This run uses the ASAP7 PDK with modified .lib files. The gates' delay, capacitance and power values were changed, so the results differ from those of the original ASAP7. The other PDK files (.lef, .gds, wire RC) are unchanged.

==> src/rtl/fp_conv_issue_buffer.sv <==
// Issue/return buffer for a fixed-latency UInt-to-float converter: tracks in-flight
// operations in a tag pipeline and parks their results in a FIFO sized to what was admitted.
module fp_conv_issue_buffer #(
  parameter int LATENCY   = 6,
  parameter int DEPTH     = 8,
  parameter int TAG_WIDTH = 5
) (
  input  logic                 clk,
  input  logic                 areset,
  input  logic                 in_valid,
  output logic                 in_ready,
  input  logic [31:0]          in_data,
  input  logic [TAG_WIDTH-1:0] in_tag,
  output logic [31:0]          unit_a,
  input  logic [31:0]          unit_q,
  output logic                 out_valid,
  input  logic                 out_ready,
  output logic [31:0]          out_data,
  output logic [TAG_WIDTH-1:0] out_tag,
  output logic [6:0]           occupancy
);
  localparam int            PW        = (DEPTH > 1) ? $clog2(DEPTH) : 1;
  localparam int            SW        = TAG_WIDTH + 1;
  localparam logic [PW-1:0] LAST_PTR  = PW'(DEPTH - 1);
  localparam logic [6:0]    DEPTH_CNT = 7'(DEPTH);

  logic [LATENCY-1:0][SW-1:0] stage_reg, stage_next;
  logic [TAG_WIDTH+31:0]      mem [DEPTH];
  logic [PW-1:0]              wr_ptr_reg, wr_ptr_next;
  logic [PW-1:0]              rd_ptr_reg, rd_ptr_next;
  logic [6:0]                 count_reg, count_next;
  logic [6:0]                 occ_reg, occ_next;
  logic                       issue, capture, pop;

  // Admission is bounded by occupancy so every in-flight result already owns a FIFO slot.
  assign in_ready  = (occ_reg < DEPTH_CNT) && !areset;
  assign issue     = in_valid && in_ready;
  assign unit_a    = in_data;
  assign capture   = stage_reg[LATENCY-1][SW-1];
  assign out_valid = (count_reg != 7'd0);
  assign pop       = out_valid && out_ready;
  assign occupancy = occ_reg;
  assign {out_tag, out_data} = mem[rd_ptr_reg];

  assign stage_next[0] = {issue, in_tag};
  generate
    for (genvar gi = 1; gi < LATENCY; gi++) begin : g_stage
      assign stage_next[gi] = stage_reg[gi-1];
    end
  endgenerate

  always_comb begin
    wr_ptr_next = wr_ptr_reg;
    rd_ptr_next = rd_ptr_reg;
    if (capture)
      wr_ptr_next = (wr_ptr_reg == LAST_PTR) ? '0 : wr_ptr_reg + PW'(1);
    if (pop)
      rd_ptr_next = (rd_ptr_reg == LAST_PTR) ? '0 : rd_ptr_reg + PW'(1);
    count_next = count_reg + 7'(capture) - 7'(pop);
    occ_next   = occ_reg + 7'(issue) - 7'(pop);
  end

  always_ff @(posedge clk) begin
    if (areset) begin
      stage_reg  <= '0;
      wr_ptr_reg <= '0;
      rd_ptr_reg <= '0;
      count_reg  <= '0;
      occ_reg    <= '0;
    end else begin
      stage_reg  <= stage_next;
      wr_ptr_reg <= wr_ptr_next;
      rd_ptr_reg <= rd_ptr_next;
      count_reg  <= count_next;
      occ_reg    <= occ_next;
    end
  end

  // Result storage stays small, so the head is read straight out of the array.
  always_ff @(posedge clk) begin
    if (capture)
      mem[wr_ptr_reg] <= {stage_reg[LATENCY-1][TAG_WIDTH-1:0], unit_q};
  end

  overflow_a: assert property (@(posedge clk) disable iff (areset)
    !(capture && (count_reg == DEPTH_CNT)));

endmodule

==> config.mk <==
export PLATFORM = asap7
export DESIGN_NAME = fp_conv_issue_buffer
export DESIGN_NICKNAME = d
export VERILOG_FILES = /design/src/rtl/fp_conv_issue_buffer.sv
export SDC_FILE = /design/constraint.sdc
export NUM_CORES = 1
export LEC_CHECK = 0
export BC_NLDM_LIB_FILES = /design/modified/asap7sc7p5t_AO_RVT_FF_nldm_211120.lib /design/modified/asap7sc7p5t_INVBUF_RVT_FF_nldm_220122.lib /design/modified/asap7sc7p5t_OA_RVT_FF_nldm_211120.lib /design/modified/asap7sc7p5t_SIMPLE_RVT_FF_nldm_211120.lib /design/modified/asap7sc7p5t_SEQ_RVT_FF_nldm_220123.lib
export BUFFER_PORTS_ARGS = -buffer_cell BUFx2_ASAP7_75t_R
export CORE_AREA = 2 2 21.9 26.1
export CORNER = BC
export DETAILED_ROUTE_END_ITERATION = 8
export DIE_AREA = 0 0 23.9 28.1
export PLACE_DENSITY = 0.78
export REMOVE_ABC_BUFFERS = 1
export SYNTH_ARGS = -nofsm -noshare
export SYNTH_HDL_FRONTEND = slang
export SYNTH_SLANG_ARGS = --single-unit
==> constraint.sdc <==
# times in ps, capacitances in fF
create_clock -name clk -period 375 [get_ports clk]
set_input_delay 18.75 -clock clk [delete_from_list [all_inputs] [get_ports clk]]
set_output_delay 18.75 -clock clk [all_outputs]
set_load 2 [all_outputs]
==> asap7_excerpts/config.mk <==
# Excerpt of asap7/config.mk
# The design's config.mk overrides what is set with ?=.
export DONT_USE_CELLS          = *x1p*_ASAP7* *xp*_ASAP7*
export DONT_USE_CELLS          += SDF* ICG*
export PLACE_DENSITY ?= 0.60
export MIN_ROUTING_LAYER       ?= M2
export MIN_CLK_ROUTING_LAYER   ?= M4
export MAX_ROUTING_LAYER       ?= M7
==> asap7_excerpts/tech.lef <==
# Excerpt of asap7/lef/asap7_tech_1x_201209.lef
LAYER M2
  TYPE ROUTING ;
  DIRECTION HORIZONTAL ;
  WIDTH 0.018 ;
  PITCH 0.045 0.036 ;
END M2
LAYER M3
  TYPE ROUTING ;
  DIRECTION VERTICAL ;
  PITCH 0.036 ;
  WIDTH 0.018 ;
END M3
LAYER M4
  TYPE ROUTING ;
  DIRECTION HORIZONTAL ;
  PITCH 0.048 ;
  WIDTH 0.024 ;
END M4
LAYER M5
  TYPE ROUTING ;
  DIRECTION VERTICAL ;
  PITCH 0.048 ;
  WIDTH 0.024 ;
END M5
LAYER M6
  TYPE ROUTING ;
  DIRECTION HORIZONTAL ;
  PITCH 0.064 ;
  WIDTH 0.032 ;
END M6
LAYER M7
  TYPE ROUTING ;
  DIRECTION VERTICAL ;
  PITCH 0.064 ;
  WIDTH 0.032 ;
  TYPE ROUTING ;
  DIRECTION VERTICAL ;
END M7
# Excerpt of asap7/lef/asap7sc7p5t_28_R_1x_220121a.lef
SITE asap7sc7p5t
  CLASS CORE ;
  SIZE 0.054 BY 0.270 ;
END asap7sc7p5t
==> asap7_excerpts/setRC.tcl <==
# Excerpt of asap7/setRC.tcl
# kohm/um and fF/um, for estimates until the routed wires are extracted.
set_layer_rc -layer M2 -resistance 4.62311E-02 -capacitance 1.84542E-01
set_layer_rc -layer M3 -resistance 3.63251E-02 -capacitance 1.53955E-01
set_layer_rc -layer M4 -resistance 2.03083E-02 -capacitance 1.89434E-01
set_layer_rc -layer M5 -resistance 1.93005E-02 -capacitance 1.71593E-01
set_layer_rc -layer M6 -resistance 1.18619E-02 -capacitance 1.76146E-01
set_layer_rc -layer M7 -resistance 1.25311E-02 -capacitance 1.47030E-01
set_wire_rc -signal -resistance 3.23151E-02 -capacitance 1.73323E-01
set_wire_rc -clock -resistance 5.13971E-02 -capacitance 1.44549E-01
==> asap7_excerpts/modified/cells.lib <==
/* modified .lib (not the original values) */
/* Excerpt of the modified library that the flow read. Cells: for some kinds of gate, the type with
   the most total area after synthesis of run 1. Some cells of the worst setup path after synthesis
   of run 1 are included. Delay tables are given for some arcs of that path, cut to the rows and
   columns near its slews and loads. Of an arc's conditions, only those that set its delay on the
   path are kept. Further tables are examples, with their first few index points only. Units and
   nominal conditions, the same in each file, are given once. Other cells, attributes and tables are
   omitted. */
/* /design/modified/asap7sc7p5t_AO_RVT_FF_nldm_211120.lib (modified) */
library (asap7sc7p5t_AO_RVT_FF_nldm_211120) {
  delay_model : table_lookup;
  capacitive_load_unit (1,ff);
  leakage_power_unit : "1pW";
  time_unit : "1ps";
  voltage_unit : "1V";
  nom_voltage : 0.77;
  lu_table_template (delay_template_7x7_x1) {
    variable_1 : input_net_transition;
    variable_2 : total_output_net_capacitance;
  }
  power_lut_template (power_template_7x7_x1) {
    variable_1 : input_transition_time;
    variable_2 : total_output_net_capacitance;
  }
  cell (AO21x1_ASAP7_75t_R) {
    area : 0.08748;
    leakage_power () {
      value : 82.8353;
    }
    pin (Y) {
      direction : output;
      function : "(A1 * A2) + (B)";
      internal_power () {
        related_pin : "B";
        when : "(!A1 * !A2)";
        rise_power (power_template_7x7_x1) {
          index_1 ("5, 10");
          index_2 ("0.72, 1.44, 2.88");
          values ( \
            "0.134528, 0.140857, 0.146345", \
            "0.128069, 0.133276, 0.138957" \
          );
        }
      }
    }
    pin (A1) {
      direction : input;
      capacitance : 0.824611;
    }
    pin (A2) {
      direction : input;
      capacitance : 0.84345;
    }
    pin (B) {
      direction : input;
      capacitance : 0.843836;
    }
  }
  cell (AOI21x1_ASAP7_75t_R) {
    area : 0.11664;
    pin (Y) {
      direction : output;
      function : "(!A1 * !B) + (!A2 * !B)";
      timing () {
        related_pin : "A1";
        timing_sense : negative_unate;
        timing_type : combinational;
        cell_fall (delay_template_7x7_x1) {
          index_1 ("10, 20, 40");
          index_2 ("2.88, 5.76, 11.52");
          values ( \
            "8.76643, 12.9499, 21.1995", \
            "10.9013, 15.1327, 23.3857", \
            "13.9068, 19.2828, 27.89" \
          );
        }
      }
    }
    pin (A1) {
      direction : input;
      capacitance : 1.64892;
    }
    pin (A2) {
      direction : input;
      capacitance : 1.44939;
    }
    pin (B) {
      direction : input;
      capacitance : 1.65135;
    }
  }
}
/* /design/modified/asap7sc7p5t_INVBUF_RVT_FF_nldm_220122.lib (modified) */
library (asap7sc7p5t_INVBUF_RVT_FF_nldm_211120) {
  lu_table_template (delay_template_7x7_x1) {
    variable_1 : input_net_transition;
    variable_2 : total_output_net_capacitance;
  }
  cell (BUFx2_ASAP7_75t_R) {
    area : 0.0729;
    leakage_power () {
      value : 79.1505;
    }
    pin (Y) {
      direction : output;
      function : "A";
      timing () {
        related_pin : "A";
        timing_sense : positive_unate;
        timing_type : combinational;
        cell_rise (delay_template_7x7_x1) {
          index_1 ("5, 10");
          index_2 ("1.44, 2.88, 5.76");
          values ( \
            "12.833, 15.1458, 19.2469", \
            "14.375, 16.6819, 20.7855" \
          );
        }
      }
    }
    pin (A) {
      direction : input;
      capacitance : 0.779007;
    }
  }
  cell (INVx1_ASAP7_75t_R) {
    area : 0.04374;
    leakage_power () {
      value : 29.0284;
    }
    pin (Y) {
      direction : output;
      function : "!A";
      timing () {
        related_pin : "A";
        timing_sense : negative_unate;
        timing_type : combinational;
        cell_rise (delay_template_7x7_x1) {
          index_1 ("5, 10");
          index_2 ("0.72, 1.44");
          values ( \
            "6.641, 9.16615", \
            "8.53086, 11.3164" \
          );
        }
      }
    }
    pin (A) {
      direction : input;
      capacitance : 0.957202;
    }
  }
}
/* /design/modified/asap7sc7p5t_OA_RVT_FF_nldm_211120.lib (modified) */
library (asap7sc7p5t_OA_RVT_FF_nldm_211120) {
  lu_table_template (delay_template_7x7_x1) {
    variable_1 : input_net_transition;
    variable_2 : total_output_net_capacitance;
  }
  cell (OA211x2_ASAP7_75t_R) {
    area : 0.11664;
    leakage_power () {
      value : 176.891;
    }
    pin (Y) {
      direction : output;
      function : "(A1 * B * C) + (A2 * B * C)";
    }
    pin (A1) {
      direction : input;
      capacitance : 0.757632;
    }
    pin (A2) {
      direction : input;
      capacitance : 0.798587;
    }
    pin (B) {
      direction : input;
      capacitance : 0.611824;
    }
    pin (C) {
      direction : input;
      capacitance : 0.626165;
    }
  }
  cell (OA21x2_ASAP7_75t_R) {
    area : 0.10206;
    pin (Y) {
      direction : output;
      function : "(A1 * B) + (A2 * B)";
      timing () {
        related_pin : "B";
        timing_sense : positive_unate;
        timing_type : combinational;
        when : "(A1 * A2)";
        cell_fall (delay_template_7x7_x1) {
          index_1 ("10, 20");
          index_2 ("1.44, 2.88");
          values ( \
            "16.9622, 19.432", \
            "20.6312, 23.1457" \
          );
        }
      }
    }
    pin (A1) {
      direction : input;
      capacitance : 0.8657;
    }
    pin (A2) {
      direction : input;
      capacitance : 0.907886;
    }
    pin (B) {
      direction : input;
      capacitance : 0.890849;
    }
  }
}
/* /design/modified/asap7sc7p5t_SIMPLE_RVT_FF_nldm_211120.lib (modified) */
library (asap7sc7p5t_SIMPLE_RVT_FF_nldm_250407) {
  lu_table_template (delay_template_7x7) {
    variable_1 : input_net_transition;
    variable_2 : total_output_net_capacitance;
  }
  power_lut_template (power_template_7x7) {
    variable_1 : input_transition_time;
    variable_2 : total_output_net_capacitance;
  }
  cell (AND2x2_ASAP7_75t_R) {
    area : 0.08748;
    cell_leakage_power : 86.82;
    leakage_power () {
      value : 86.82;
    }
    pin (Y) {
      direction : output;
      function : "(A * B)";
    }
    pin (A) {
      direction : input;
      capacitance : 0.769117;
    }
    pin (B) {
      direction : input;
      capacitance : 0.784735;
    }
  }
  cell (AND3x1_ASAP7_75t_R) {
    area : 0.08748;
    pin (Y) {
      direction : output;
      function : "(A * B * C)";
      timing () {
        related_pin : "A";
        timing_sense : positive_unate;
        timing_type : combinational;
        cell_rise (delay_template_7x7) {
          index_1 ("40, 80");
          index_2 ("2.88, 5.76");
          values ( \
            "32.8999, 41.7169", \
            "38.0984, 46.8881" \
          );
        }
      }
    }
    pin (A) {
      direction : input;
      capacitance : 0.888518;
    }
    pin (B) {
      direction : input;
      capacitance : 0.832928;
    }
    pin (C) {
      direction : input;
      capacitance : 0.877767;
    }
  }
  cell (FAx1_ASAP7_75t_R) {
    area : 0.20412;
    cell_leakage_power : 120.707;
    leakage_power () {
      value : 120.707;
    }
    pin (CON) {
      direction : output;
      function : "(!A * !B) + (!A * !CI) + (!B * !CI)";
      timing () {
        related_pin : "B";
        timing_sense : negative_unate;
        timing_type : combinational;
        when : "(A * !CI)";
        cell_fall (delay_template_7x7) {
          index_1 ("5, 10, 20, 40");
          index_2 ("1.44, 2.88");
          values ( \
            "12.0138, 16.6602", \
            "13.1349, 17.8071", \
            "15.4441, 20.1581", \
            "19.4353, 24.8453" \
          );
        }
      }
    }
    pin (SN) {
      direction : output;
      function : "(A * B * !CI) + (A * !B * CI) + (!A * B * CI) + (!A * !B * !CI)";
    }
    pin (A) {
      direction : input;
      capacitance : 2.81973;
    }
    pin (B) {
      direction : input;
      capacitance : 3.09393;
    }
    pin (CI) {
      direction : input;
      capacitance : 2.27878;
    }
  }
  cell (NAND2x1_ASAP7_75t_R) {
    area : 0.08748;
    cell_leakage_power : 73.0228;
    leakage_power () {
      value : 73.0228;
    }
    pin (Y) {
      direction : output;
      function : "(!A) + (!B)";
      timing () {
        related_pin : "A";
        timing_sense : negative_unate;
        timing_type : combinational;
        cell_rise (delay_template_7x7) {
          index_1 ("5, 10");
          index_2 ("0.72, 1.44");
          values ( \
            "6.35905, 8.0009", \
            "7.70306, 9.35472" \
          );
        }
      }
    }
    pin (A) {
      direction : input;
      capacitance : 1.44583;
    }
    pin (B) {
      direction : input;
      capacitance : 1.44794;
    }
  }
  cell (NOR2x1_ASAP7_75t_R) {
    area : 0.08748;
    cell_leakage_power : 76.6077;
    leakage_power () {
      value : 76.6077;
    }
    pin (Y) {
      direction : output;
      function : "(!A * !B)";
      timing () {
        related_pin : "B";
        timing_sense : negative_unate;
        timing_type : combinational;
        cell_rise (delay_template_7x7) {
          index_1 ("10, 20");
          index_2 ("2.88, 5.76, 11.52");
          values ( \
            "9.93427, 15.5266, 26.5993", \
            "12.2763, 17.8963, 28.991" \
          );
        }
      }
      internal_power () {
        related_pin : "B";
        rise_power (power_template_7x7) {
          index_1 ("5, 10");
          index_2 ("0.72, 1.44");
          values ( \
            "0.629399, 0.643945", \
            "0.613227, 0.62529" \
          );
        }
      }
    }
    pin (A) {
      direction : input;
      capacitance : 1.51432;
    }
    pin (B) {
      direction : input;
      capacitance : 1.53482;
    }
  }
  cell (OR3x1_ASAP7_75t_R) {
    area : 0.08748;
    cell_leakage_power : 115.035;
    leakage_power () {
      value : 115.035;
    }
    pin (Y) {
      direction : output;
      function : "(A) + (B) + (C)";
      timing () {
        related_pin : "C";
        timing_sense : positive_unate;
        timing_type : combinational;
        cell_fall (delay_template_7x7) {
          index_1 ("20, 40");
          index_2 ("0.72, 1.44, 2.88");
          values ( \
            "28.8124, 32.1075, 37.6031", \
            "32.1033, 35.5071, 41.1614" \
          );
        }
      }
    }
    pin (A) {
      direction : input;
      capacitance : 0.627547;
    }
    pin (B) {
      direction : input;
      capacitance : 0.58866;
    }
    pin (C) {
      direction : input;
      capacitance : 0.620417;
    }
  }
  cell (XNOR2x2_ASAP7_75t_R) {
    area : 0.16038;
    cell_leakage_power : 250.071;
    leakage_power () {
      value : 250.071;
    }
    pin (Y) {
      direction : output;
      function : "(A * B) + (!A * !B)";
      timing () {
        related_pin : "B";
        timing_sense : positive_unate;
        timing_type : combinational;
        when : "A";
        cell_fall (delay_template_7x7) {
          index_1 ("20, 40");
          index_2 ("1.44, 2.88");
          values ( \
            "22.4153, 25.0521", \
            "26.096, 28.827" \
          );
        }
      }
    }
    pin (A) {
      direction : input;
      capacitance : 1.02813;
    }
    pin (B) {
      direction : input;
      capacitance : 0.963623;
    }
  }
}
/* /design/modified/asap7sc7p5t_SEQ_RVT_FF_nldm_220123.lib (modified) */
library (asap7sc7p5t_SEQ_RVT_FF_nldm_220123) {
  lu_table_template (delay_template_7x7) {
    variable_1 : input_net_transition;
    variable_2 : total_output_net_capacitance;
  }
  power_lut_template (passive_power_template_7x1) {
    variable_1 : input_transition_time;
  }
  cell (DFFHQNx1_ASAP7_75t_R) {
    area : 0.2916;
    leakage_power () {
      value : 259.201;
    }
    pin (QN) {
      direction : output;
      function : "IQN";
      timing () {
        related_pin : "CLK";
        timing_sense : non_unate;
        timing_type : rising_edge;
        cell_rise (delay_template_7x7) {
          index_1 ("5, 10, 20");
          index_2 ("5.76, 11.52");
          values ( \
            "45.4516, 59.4949", \
            "46.8242, 60.879", \
            "49.0941, 63.1363" \
          );
        }
      }
    }
    pin (CLK) {
      direction : input;
      capacitance : 0.50113;
      internal_power () {
        when : "(!D * !QN)";
        fall_power (passive_power_template_7x1) {
          index_1 ("5, 10");
          values ( \
            "0.832129, 0.825412" \
          );
        }
      }
    }
    pin (D) {
      direction : input;
      capacitance : 0.596496;
    }
    ff (IQN,IQNN) {
      clocked_on : "CLK";
      next_state : "!D";
    }
  }
}
The following results are with the modified .lib, not the original.
---- Yosys cells after proc, flatten, opt, wreduce, memory -nomap -nowiden ----
Memory sizes are Yosys's and may differ from the RTL's. A register that Yosys moved wholly into a read port is not among the register bits.
Cells that the tools add are included.
operators by class
  $add $sub $neg .......................... 6
  $mul .................................... 0
  eq/ne operators ......................... 2
  reductions and logical operators ........ 5
  shift operators ......................... 0
  div/mod/pow operators ................... 0
  muxes and demuxes ....................... 6
  bitwise operators ....................... 0
  magnitude comparators ................... 1
operators with widths
  kind                 number
  $add 7x1->7          2
  $sub 7x1->7          2
  $mux 3               4
  $lt 7x4->1 const B   1
  $reduce_bool 7->1    1
  $add 3x1->3 const B  2
  $eq 3x3->1 const B   2
  $logic_and 1x1->1    3
  $mux 1               2
  $logic_not 1->1      1
storage, ports and cells
  output and inout port bits .............. 78
  memories kept ........................... 1
  input bits .............................. 73
  bits in writable memories ............... 296
  memory bits (read-only) ................. 0
  bits in registers ....................... 56
  latch bits .............................. 0
memory list
  name  words  bits a word  read ports  clocked after memory_dff  write ports  RTL line  source
  mem   8      37           1           1                         1            28        logic [TAG_WIDTH+31:0] mem [DEPTH];

---- Longest topological paths before layout ----
Gate-level depths: netlist of run 1.
  depth after elaboration ................. 5
  mapped depth ............................ 11
  mapped depth without buffers ............ 11

---- Worst setup path after synthesis of run 1 ----
Ideal clock, no wire load.
  path kind ............................... reg2reg
  start ................................... register count_reg[1]
  end ..................................... register count_reg[6]
  path slack .............................. 48.8 ps
  data required time ...................... 361.7 ps
  period minus slack after synthesis ...... 326.2 ps
  buffers on the path ..................... 0
  stages on the path, launching flop included .. 11
  arrival ................................. 312.9 ps
  cell sequence ........................... DFFHQNx1 AND3x1 AOI21x1 XNOR2x2 NOR2x1 FAx1 OR4x1 OR3x1 OA21x2 XOR2x2 AND2x2
between the ends
  cells in the longest elaborated chain, start to end .. 3
  elaborated cells between the ends (all ways) .. 4
RTL lines
  what                                                 RTL line  source
  start: declaration                                   31        logic [6:0] count_reg, count_next;
  start signal: assignment                             74        count_reg <= count_next;
  branches (longest 2 deep; another with $add 7x1->7)  -
  $sub 7x1->7 *                                        59        count_next = count_reg + 7'(capture) - 7'(pop);
Every way passes the cells marked *.
A chain may end at the register's enable or synchronous reset.

---- The excerpt's cells in the synthesized netlist of run 1 ----
instances and area
  cell                           number  area of all instances (um2)
  DFFHQNx1                       355     103.518
  AO21x1                         303     26.506
  NOR2x1                         268     23.445
  NAND2x1                        157     13.734
  OA211x2                        111     12.947
  BUFx2                          156     11.372
  OA21x2                         74      7.552
  INVx1                          150     6.561
  AND2x2                         54      4.724
  OR3x1                          44      3.849
  XNOR2x2                        13      2.085
  AND3x1                         19      1.662
  AOI21x1                        7       0.816
  FAx1                           2       0.408
  types not in the excerpt (17)  97      10.468
  all cells                      1810    229.650

---- Worst setup path after synthesis of run 1, arc by arc ----
Ideal clock, no wire load.
start of the path
  path kind ............................... reg2reg
  launch clock arrival .................... 0.0 ps
arcs
  cell      timing arc  edge in and out  input slew (ps)  output load (fF)  arc delay (ps)
  DFFHQNx1  CLK to QN   rise to rise     0.0              9.67              53.6
  AND3x1    A to Y      rise to rise     56.3             5.34              42.5
  AOI21x1   A1 to Y     rise to fall     39.1             8.62              23.4
  XNOR2x2   B to Y      fall to fall     33.9             2.40              26.8
  NOR2x1    B to Y      fall to rise     11.9             3.09              10.8
  FAx1      B to CON    rise to fall     18.4             2.88              19.8
  OR4x1     D to Y      fall to fall     33.2             3.09              48.5
  OR3x1     C to Y      fall to fall     28.9             0.88              31.0
  OA21x2    B to Y      fall to fall     12.7             1.02              17.2
  XOR2x2    B to Y      fall to rise     8.7              0.78              24.5
  AND2x2    B to Y      rise to rise     7.3              0.60              14.9
end of the path
  arrival ................................. 312.9 ps
  data required time ...................... 361.7 ps
  path slack .............................. 48.8 ps

The following results are with the modified .lib, not the original.
==> results of run 1 <==
[how the worst min path moves through the flow]
stage / startpoint / endpoint / slack (ps) / depth (start not counted)
2_1_floorplan: areset / capture / 14 / 1
4_1_cts: in_tag[0] / stage_next[6] / 0.04 / 6
3_3_place_gp: stage_next[16] / stage_next[22] / 29 / 1
6_report: areset / count_reg[1] / -4 / 4
5_1_grt: unit_q[31] / mem[6][31] / 0.6 / 5
3_5_place_dp: stage_next[15] / stage_next[21] / 29 / 1
[final cells by class]
class                           instances  area, µm²
Timing Repair Buffer                  293       22.4
Clock inverter                          9       1.39
Clock buffer                           19       5.25
Fill cell                            2325        218
Multi-Input combinational cell       1138        108
Sequential cell                       355        104
Tap cell                              176       5.13
Inverter                              153       6.84
[repair_timing]
action,4_1_cts,5_1_grt
hold buffers,171,1
endpoints found under the hold margin,289,1
gates resized for setup,0,0
setup buffers,0,0
[layout by cell type, fill, tap and decap left out, types with 13 or more instances in the layout]
| master | count |
|---|---|
| BUFx16f | 14 |
| NOR2x1 | 268 |
| NAND2x1 | 157 |
| AO21x1 | 303 |
| XNOR2x2 | 13 |
| OA211x2 | 111 |
| AND2x2 | 54 |
| OR3x1 | 44 |
| OAI21x1 | 33 |
| BUFx2 | 258 |
| DFFHQNx1 | 353 |
| OR2x2 | 34 |
| BUFx3 | 26 |
| OA21x2 | 74 |
| INVx1 | 148 |
[critical path, delay by kind of cell, from the launching register on]
family	cells	cell delay (ps)
AOI/OAI and AO/OA	2	72
DFF	1	68
buffers and inverters	2	50
and+or+nand+nor	1	28
[per-layer routing]
layer,GRT usage [%],vias up,wire length (µm)
M2,17.8,8098,1720
M4,1.81,112,386
M1,-,6146,-
M6,0.702,0,40
M5,1.19,34,103
M3,15.5,684,2080
M7,0,-,0
[kinds of logic after synthesis]
family	after synthesis	synth area share [%]
simple gates	587	22.5
compound gates	532	22.8
flops	355	45.1
buf+inv	317	8.23
xor+xnor	17	1.19
fa+ha+maj	2	0.178
[power by group through the flow]
stage	Sequential, mW	Combinational [mW]	Clock [mW]
2_1_floorplan	2.14	1.44	0
3_3_place_gp	2.02	1.53	0
3_5_place_dp	2.02	1.54	0
4_1_cts	1.96	1.59	0.973
5_1_grt	1.97	1.65	1.01
6_report	1.96	1.58	0.962
[stage by stage]
step           utilization, %  area [µm²]  TNS (ps)  power (mW)
2_1_floorplan               -         218    -38642        3.58
3_3_place_gp             49.6         233         0        3.55
3_5_place_dp             49.6         233         0        3.56
4_1_cts                  53.6         253         0        4.53
5_1_grt                  53.6         253         0        4.62
6_report                 53.6         253         0        4.50
==> flow_summary.toml, run 1 <==
[grt]
grt_pass1_vias = 14141
grt_max_degree = 64
grt_pass1_wl_um = 6890
grt_usage_pct = 7.58
overflow = 0

[power_and_ir_drop]
powerDensity_nw_per_um2 = 17800
ir_drop_mv = 8.32
pwr-share-comb_pct = 35.1
clockPowerShare_pct = 21.4
p_switching_mw = 1.37
cellLeakagePower_nw = 238
seq_power_share_pct = 43.5
p_sw_share_pct = 30.3
p_int_mw = 3.14

[yosys]
netlist_instances = 1810
yosys-top-cells-count = "355 x DFFHQNx1, 303 x AO21x1, 268 x NOR2x1, 157 x NAND2x1, 156 x BUFx2"
ys.flop_type = "DFFHQNx1"
synthesis.area_um2 = 230
synth_largest_area_cell = "DFFHQNx1"
ys_seq_elements = 355
ys_warn_count = 1
synth_cell_types = 31
synth_area_leaders = "DFFHQNx1 45%, AO21x1 12%, NOR2x1 10%"
yosysSeqAreaShare_pct = 45.1
async_flop_share_pct = 0
yosys.area.top_type_share_pct = 45.1
synth.avg_cell_area_um2 = 0.127
synth.most_common_cell = "DFFHQNx1"

[sta]
hold_viol = 1
slew_headroom_pct = 46.4
fmax_ghz = 2.81
finalHoldWorstSlack_ps = -3.83
setup_viol = 0
skew_ps = 12.3
layout_min_cycle_time_ps = 356
timing.final.crit_share_pct = 94.8
fin_ws_ps = 19.4
timing.final.max_slew_violations = 0
worstMarginPinSlew_ps = 171
rsz0062_at_grt = "false"

[clocking]
clk_latency_ps = 78
h-tree-depth = 1
root_buffer = "BUFx8"
clock-sinks = 355
cts_buffers = 16
cts_buffer_depth = 3
cts_tree = "built"
clk_pin_slew_ps = 24

[placed_design]
dp_cells = 1943
place_congestion = 0.543
portBuffers = 86
pre_cts_slack_ps = 49.9
dp_hpwl_um = 2660

[outcome]
outcome = "finished with violations"
violations = "hold timing"

[setup_path]
regToRegSetupSlack_ps = 42
reg2reg_to = "count_reg[6]"
rr_worst_depth = 10
path_cells = "BUFx6f -> OA211x2 -> OR3x1 -> OA21x2 -> BUFx2"
crit_path_start_kind = "flop"
crit_type = "reg -> out"
critPathMaxFanout = 52
endpoint = "out_data[8]"
cp_data_required_time_ps = 356
arrival_ps = 337
cp_slowest_cell = "DFFHQNx3"
r2r_start = "count_reg[0]"
cpPeakStageDelay_ps = 68
endpoint_kind = "output port"

[cells_and_area]
finalNetCount = 2032
antennaDiodeCount = 0
max_flop_register = "mem"
drive_gt1_share_pct = 32.0
largest_reg_flops = 296
fin_cells = 2143
syn_to_final_growth_pct = 10.0

[detailed_routing]
viasPerCell = 7.03
drtAntennaViolNets = 0
drt_iter0_drc = 359
routed_wl_um = 4330
first_pass_iters = 4
drc = 0
vias = 15074
routedWlPerCell_um = 2.02

[die]
io_pins = 151
start_util_pct = 48.8
dieArea_um2 = 672
die_h_um = 28.1
row_count = 88
core_um2 = 471
die_w_um = 23.9

[min_path]
hp-class = "in -> reg"

[job]
drv_cap = 0
Note: power is estimated with default switching activity, not from simulation.
==> run 2: changes to the inputs <==
--- a/config.mk
+++ b/config.mk
@@ -6,12 +6,14 @@
 export NUM_CORES = 1
 export LEC_CHECK = 0
 export BC_NLDM_LIB_FILES = /design/modified/asap7sc7p5t_AO_RVT_FF_nldm_211120.lib /design/modified/asap7sc7p5t_INVBUF_RVT_FF_nldm_220122.lib /design/modified/asap7sc7p5t_OA_RVT_FF_nldm_211120.lib /design/modified/asap7sc7p5t_SIMPLE_RVT_FF_nldm_211120.lib /design/modified/asap7sc7p5t_SEQ_RVT_FF_nldm_220123.lib
-export BUFFER_PORTS_ARGS = -buffer_cell BUFx2_ASAP7_75t_R
+export CELL_PAD_IN_SITES_DETAIL_PLACEMENT = 0
+export CELL_PAD_IN_SITES_GLOBAL_PLACEMENT = 1
 export CORE_AREA = 2 2 21.9 26.1
 export CORNER = BC
 export DETAILED_ROUTE_END_ITERATION = 8
 export DIE_AREA = 0 0 23.9 28.1
-export PLACE_DENSITY = 0.78
+export DONT_BUFFER_PORTS = 1
+export PLACE_DENSITY = 0.88
 export REMOVE_ABC_BUFFERS = 1
 export SYNTH_ARGS = -nofsm -noshare
 export SYNTH_HDL_FRONTEND = slang
The following results are with the modified .lib, not the original.
==> run 2 against run 1 <==
The run ends with setup timing unresolved. Cell area is 1.2% lower. Final cell count is 1.8% lower. Routed wire length is 2.7% higher. Utilization is 0.66 points lower. Power is 2.4% lower. Non-clock buffer count is 38 lower. Fmax is 6.0% lower. Critical path type unchanged.
==> flow_summary.toml, run 2 (synthesis results as in run 1) <==
[outcome]
outcome = "finished with violations"
violations = "setup timing"

[setup_path]
crit_path_start_kind = "flop"
rr_worst_depth = 10
r2r_start = "count_reg[3]"
critPathMaxFanout = 111
regToRegSetupSlack_ps = 45
arrival_ps = 360
cp_data_required_time_ps = 356
reg2reg_to = "count_reg[6]"
endpoint_kind = "output port"
crit_type = "reg -> out"

[detailed_routing]
vias = 15028
drt_iter0_drc = 404
routedWlPerCell_um = 2.11
routed_wl_um = 4450
drc = 0
viasPerCell = 7.14
drtAntennaViolNets = 0
first_pass_iters = 4

[cells_and_area]
syn_to_final_growth_pct = 8.65
fillCellCount = 2364
max_flop_register = "mem"
seqCellArea_um2 = 104
antennaDiodeCount = 0
final_common_cell = "DFFHQNx1"
multi_input_area_um2 = 108
largest_reg_flops = 296
final_area_um2 = 250
layout_common_cells = "353 x DFFHQNx1, 303 x AO21x1, 268 x NOR2x1"
post-route-util_pct = 53.0
drive_gt1_share_pct = 30.5
finalNetCount = 1994

[sta]
worstMarginPinSlew_ps = 258
setup_tns_ps = -8.18
rsz0062_at_grt = "false"
fin_ws_ps = -3.48
layout_min_cycle_time_ps = 378
slew_headroom_pct = 19.3
fmax_ghz = 2.64
timing.final.max_slew_violations = 0
setup_viol = 3
skew_ps = 7.49
timing.final.crit_share_pct = 101
hold_viol = 0

[power_and_ir_drop]
p_switching_mw = 1.31
p_int_mw = 3.08
pwr-share-comb_pct = 33.9
powerDensity_nw_per_um2 = 17600
finalPower_mw = 4.40
clockPowerShare_pct = 21.6
p_sw_share_pct = 29.9
cellLeakagePower_nw = 236
seq_power_share_pct = 44.5
ir_drop_mv = 6.57

[placed_design]
place_congestion = 0.543
pre_cts_slack_ps = 47.3
dpl_cell_area_um2 = 227
dp_hpwl_um = 2630
portBuffers = 0

[clocking]
cts_tree = "built"
h-tree-depth = 1
cts_buffer_depth = 3
clk_latency_ps = 72
clk_pin_slew_ps = 20
root_buffer = "BUFx8"
cts_buffers = 16
clock-sinks = 355
cts-resized-gates = 0

[die]
core_um2 = 471
dieArea_um2 = 672
start_util_pct = 48.8
die_h_um = 28.1
row_count = 88
io_pins = 151
die_w_um = 23.9

[grt]
grt_usage_pct = 7.77
overflow = 0
grt_max_degree = 112
grt_pass1_wl_um = 6970
grt_pass1_vias = 14065

[min_path]
min-delay-start = "unit_q[20]"
holdPathEnd = "mem[3][20]"
holdPathStages = 5
hp-class = "in -> reg"

[job]
drv_cap = 0
run 2: layer usage:
layer | vias to the layer above | track usage, % | wire, µm | share of wire (%)
M7 | - | 0 | 0 | 0
M6 | 0 | 0.702 | 40 | 0.90
M5 | 34 | 1.47 | 130 | 2.9
M4 | 120 | 2.05 | 400 | 9.0
M3 | 609 | 15.9 | 2100 | 47
M2 | 8196 | 17.9 | 1770 | 40
M1 | 6069 | - | - | -
run 2: what timing repair did:
action | CTS | global route
hold endpoints to repair | 300 | 0
setup buffers | 0 | 0
hold buffers | 224 | 0
run 2: worst max-delay path by stage:
stage | slack, ps | startpoint | cells after the start | end
6_report | -3 | flop | 4 | out_data[2]
5_1_grt | 1 | flop | 4 | out_data[19]
4_1_cts | 33 | flop | 4 | out_data[13]
3_5_place_dp | 47 | count_reg[3] | 10 | count_reg[6]
2_1_floorplan | -779 | flop | 4 | out_data[0]
3_3_place_gp | 50 | count_reg[3] | 10 | count_reg[6]
run 2: stage by stage:
stage | hold WS, ps | std cells
after floorplan | 13.9 | 1646
after global placement | 19.1 | 1853
after detailed placement | 19.8 | 1853
after CTS | 0.102 | 2104
after global routing | 1.25 | 2104
final | 1.95 | 2104
run 2: cell type report:
class	count	area share (%)
Tap cell	176	2.06
Clock inverter	8	0.356
Timing Repair Buffer	255	7.87
Clock buffer	19	2.17
Multi-Input combinational cell	1138	43.3
Inverter	153	2.74
Sequential cell	355	41.5
run 2: critical path, stage by stage, from the launching register on:
cell and delay, ps:
DFFHQNx3 51, BUFx6f 28, OA211x2 88, OR3x1 30, OA21x2 22
run 2: power groups by stage:
stage,Sequential (mW),Combinational [mW],Clock [mW]
6_report,1.95,1.49,0.950
5_1_grt,1.96,1.55,0.993
4_1_cts,1.96,1.49,0.958
3_5_place_dp,2.02,1.40,0
3_3_place_gp,2.01,1.40,0
2_1_floorplan,2.14,1.44,0
==> run 3: changes to the inputs <==
--- a/config.mk
+++ b/config.mk
@@ -8,12 +8,12 @@
 export BC_NLDM_LIB_FILES = /design/modified/asap7sc7p5t_AO_RVT_FF_nldm_211120.lib /design/modified/asap7sc7p5t_INVBUF_RVT_FF_nldm_220122.lib /design/modified/asap7sc7p5t_OA_RVT_FF_nldm_211120.lib /design/modified/asap7sc7p5t_SIMPLE_RVT_FF_nldm_211120.lib /design/modified/asap7sc7p5t_SEQ_RVT_FF_nldm_220123.lib
 export CELL_PAD_IN_SITES_DETAIL_PLACEMENT = 0
 export CELL_PAD_IN_SITES_GLOBAL_PLACEMENT = 1
-export CORE_AREA = 2 2 21.9 26.1
+export CORE_AREA = 2 2 21.7 25.8
 export CORNER = BC
 export DETAILED_ROUTE_END_ITERATION = 8
-export DIE_AREA = 0 0 23.9 28.1
+export DIE_AREA = 0 0 23.7 27.8
 export DONT_BUFFER_PORTS = 1
-export PLACE_DENSITY = 0.88
+export PLACE_DENSITY = 0.9
 export REMOVE_ABC_BUFFERS = 1
 export SYNTH_ARGS = -nofsm -noshare
 export SYNTH_HDL_FRONTEND = slang
The following results are with the modified .lib, not the original.
==> run 3 against run 2 <==
The flow now finishes without violations. Count of clock-buffer cells in the layout up 3. Power down 1.4%. Sequential power about the same. Routed wire length down 0.45%. Setup slack better by 5.7 ps. Utilization up 1.4 points. Global-route usage up 0.16 points. First-iteration DRC count down 14%. Sequential share of layout area down 0.12 points. Combinational power about the same. Die area down 1.9%. Critical path type unchanged. Critical endpoint is now out_data[23]. Largest power group unchanged.
==> flow_summary.toml, run 3 (synthesis results as in run 1) <==
[sta]
fin_ws_ps = 2.22
fmax_ghz = 2.68
setup_tns_ps = 0
layout_min_cycle_time_ps = 373
rsz0062_at_grt = "false"
finalHoldWorstSlack_ps = 1.57
skew_ps = 8.60
timing.final.crit_share_pct = 99.4
hold_viol = 0
worstMarginPinSlew_ps = 224
slew_headroom_pct = 29.9
setup_viol = 0
timing.final.max_slew_violations = 0

[grt]
grt_use_m3_pct = 16.7
grt_use_m4_pct = 1.92
grt_max_degree = 106
overflow = 0
grt_pass1_wl_um = 6970
grt_usage_pct = 7.92
grt_pass1_vias = 13994
busiest_layer = "M2"
m2_usage_pct = 18.0

[cells_and_area]
largest_reg_flops = 296
antennaDiodeCount = 0
final_common_cell = "DFFHQNx1"
max_flop_register = "mem"
fillCellCount = 2267
syn_to_final_growth_pct = 8.95
seqCellArea_um2 = 104
drive_gt1_share_pct = 30.8
finalNetCount = 2000
multi_input_area_um2 = 108
layout_common_cells = "353 x DFFHQNx1, 303 x AO21x1, 268 x NOR2x1"
post-route-util_pct = 54.3

[detailed_routing]
first_pass_iters = 4
drtAntennaViolNets = 0
drt_iter0_drc = 349
routed_wl_um = 4430
vias = 14956
routedWlPerCell_um = 2.10
drc = 0
viasPerCell = 7.10

[placed_design]
place_congestion = 0.545
portBuffers = 0
pre_cts_slack_ps = 48.3
dp_hpwl_um = 2670

[die]
row_count = 87
start_util_pct = 49.9
io_pins = 151
die_w_um = 23.7
die_h_um = 27.8
dieArea_um2 = 659
core_um2 = 460

[clocking]
cts_buffer_depth = 3
cts-resized-gates = 0
clk_pin_slew_ps = 17
cts_buffers = 15
clk_latency_ps = 72
cts_tree = "built"
clock-sinks = 355
h-tree-depth = 1
root_buffer = "BUFx8"

[outcome]
outcome = "completed"

[power_and_ir_drop]
ir_drop_mv = 5.37
powerDensity_nw_per_um2 = 17300
cellLeakagePower_nw = 238

[min_path]
min-delay-start = "areset"
hp-class = "in -> reg"

[setup_path]
arrival_ps = 354
endpoint_kind = "output port"
crit_path_start_kind = "flop"
cp_data_required_time_ps = 356
r2r_start = "occupancy[5]"
critPathMaxFanout = 84
crit_type = "reg -> out"

[job]
drv_cap = 0
==> run 3: final timing paths <==
kind                                        to  slack, ps  cells after the start
worst max-delay path              out_data[23]          2                      5
worst min-delay path            stage_next[17]          2                      2
worst max register to register    occupancy[4]         49                     12
worst min register to register  stage_next[19]         25                      1
==> run 3: worst max-delay path, cell delays in order (launching register included) <==
cell and delay (ps):
DFFHQNx3 58, BUFx24 28, BUFx24 31, OA211x2 57, OR3x1 29, OA21x2 21
==> run 3: layout make-up <==
| cell class | count | share of cell area [%] |
|---|---|---|
| Inverter | 153 | 2.73 |
| Timing Repair Buffer | 262 | 8.43 |
| Clock buffer | 22 | 2.04 |
| Clock inverter | 3 | 0.192 |
| Multi-Input combinational cell | 1138 | 43.2 |
| Sequential cell | 355 | 41.4 |
| Tap cell | 174 | 2.03 |
==> run 3: timing repair <==
action                                 4_1_cts  5_1_grt
setup endpoints to repair                    0       14
hold buffers                               225        0
endpoints found under the hold margin      300        0
setup buffers                                0        6
==> run 3: metrics by stage <==
stage | power (mW) | instances | instance area (µm²)
6_report | 4.34 | 2107 | 250
3_5_place_dp | 3.42 | 1850 | 227
3_3_place_gp | 3.42 | 1850 | 227
5_1_grt | 4.44 | 2107 | 250
2_1_floorplan | 3.58 | 1646 | 218
4_1_cts | 4.33 | 2100 | 249
==> run 3: power by group <==
part / internal [mW] / switching [mW]
Clock: 0.383 / 0.482
Combinational: 0.837 / 0.669
Sequential: 1.83 / 0.136
Total: 3.05 / 1.29
==> run 3: layer usage <==
| metal | part of all wire, % | wire length, µm |
|---|---|---|
| M2 | 40 | 1760 |
| M3 | 49 | 2160 |
| M4 | 8.0 | 354 |
| M5 | 2.4 | 108 |
| M6 | 0.90 | 40 |
| M7 | 0 | 0 |
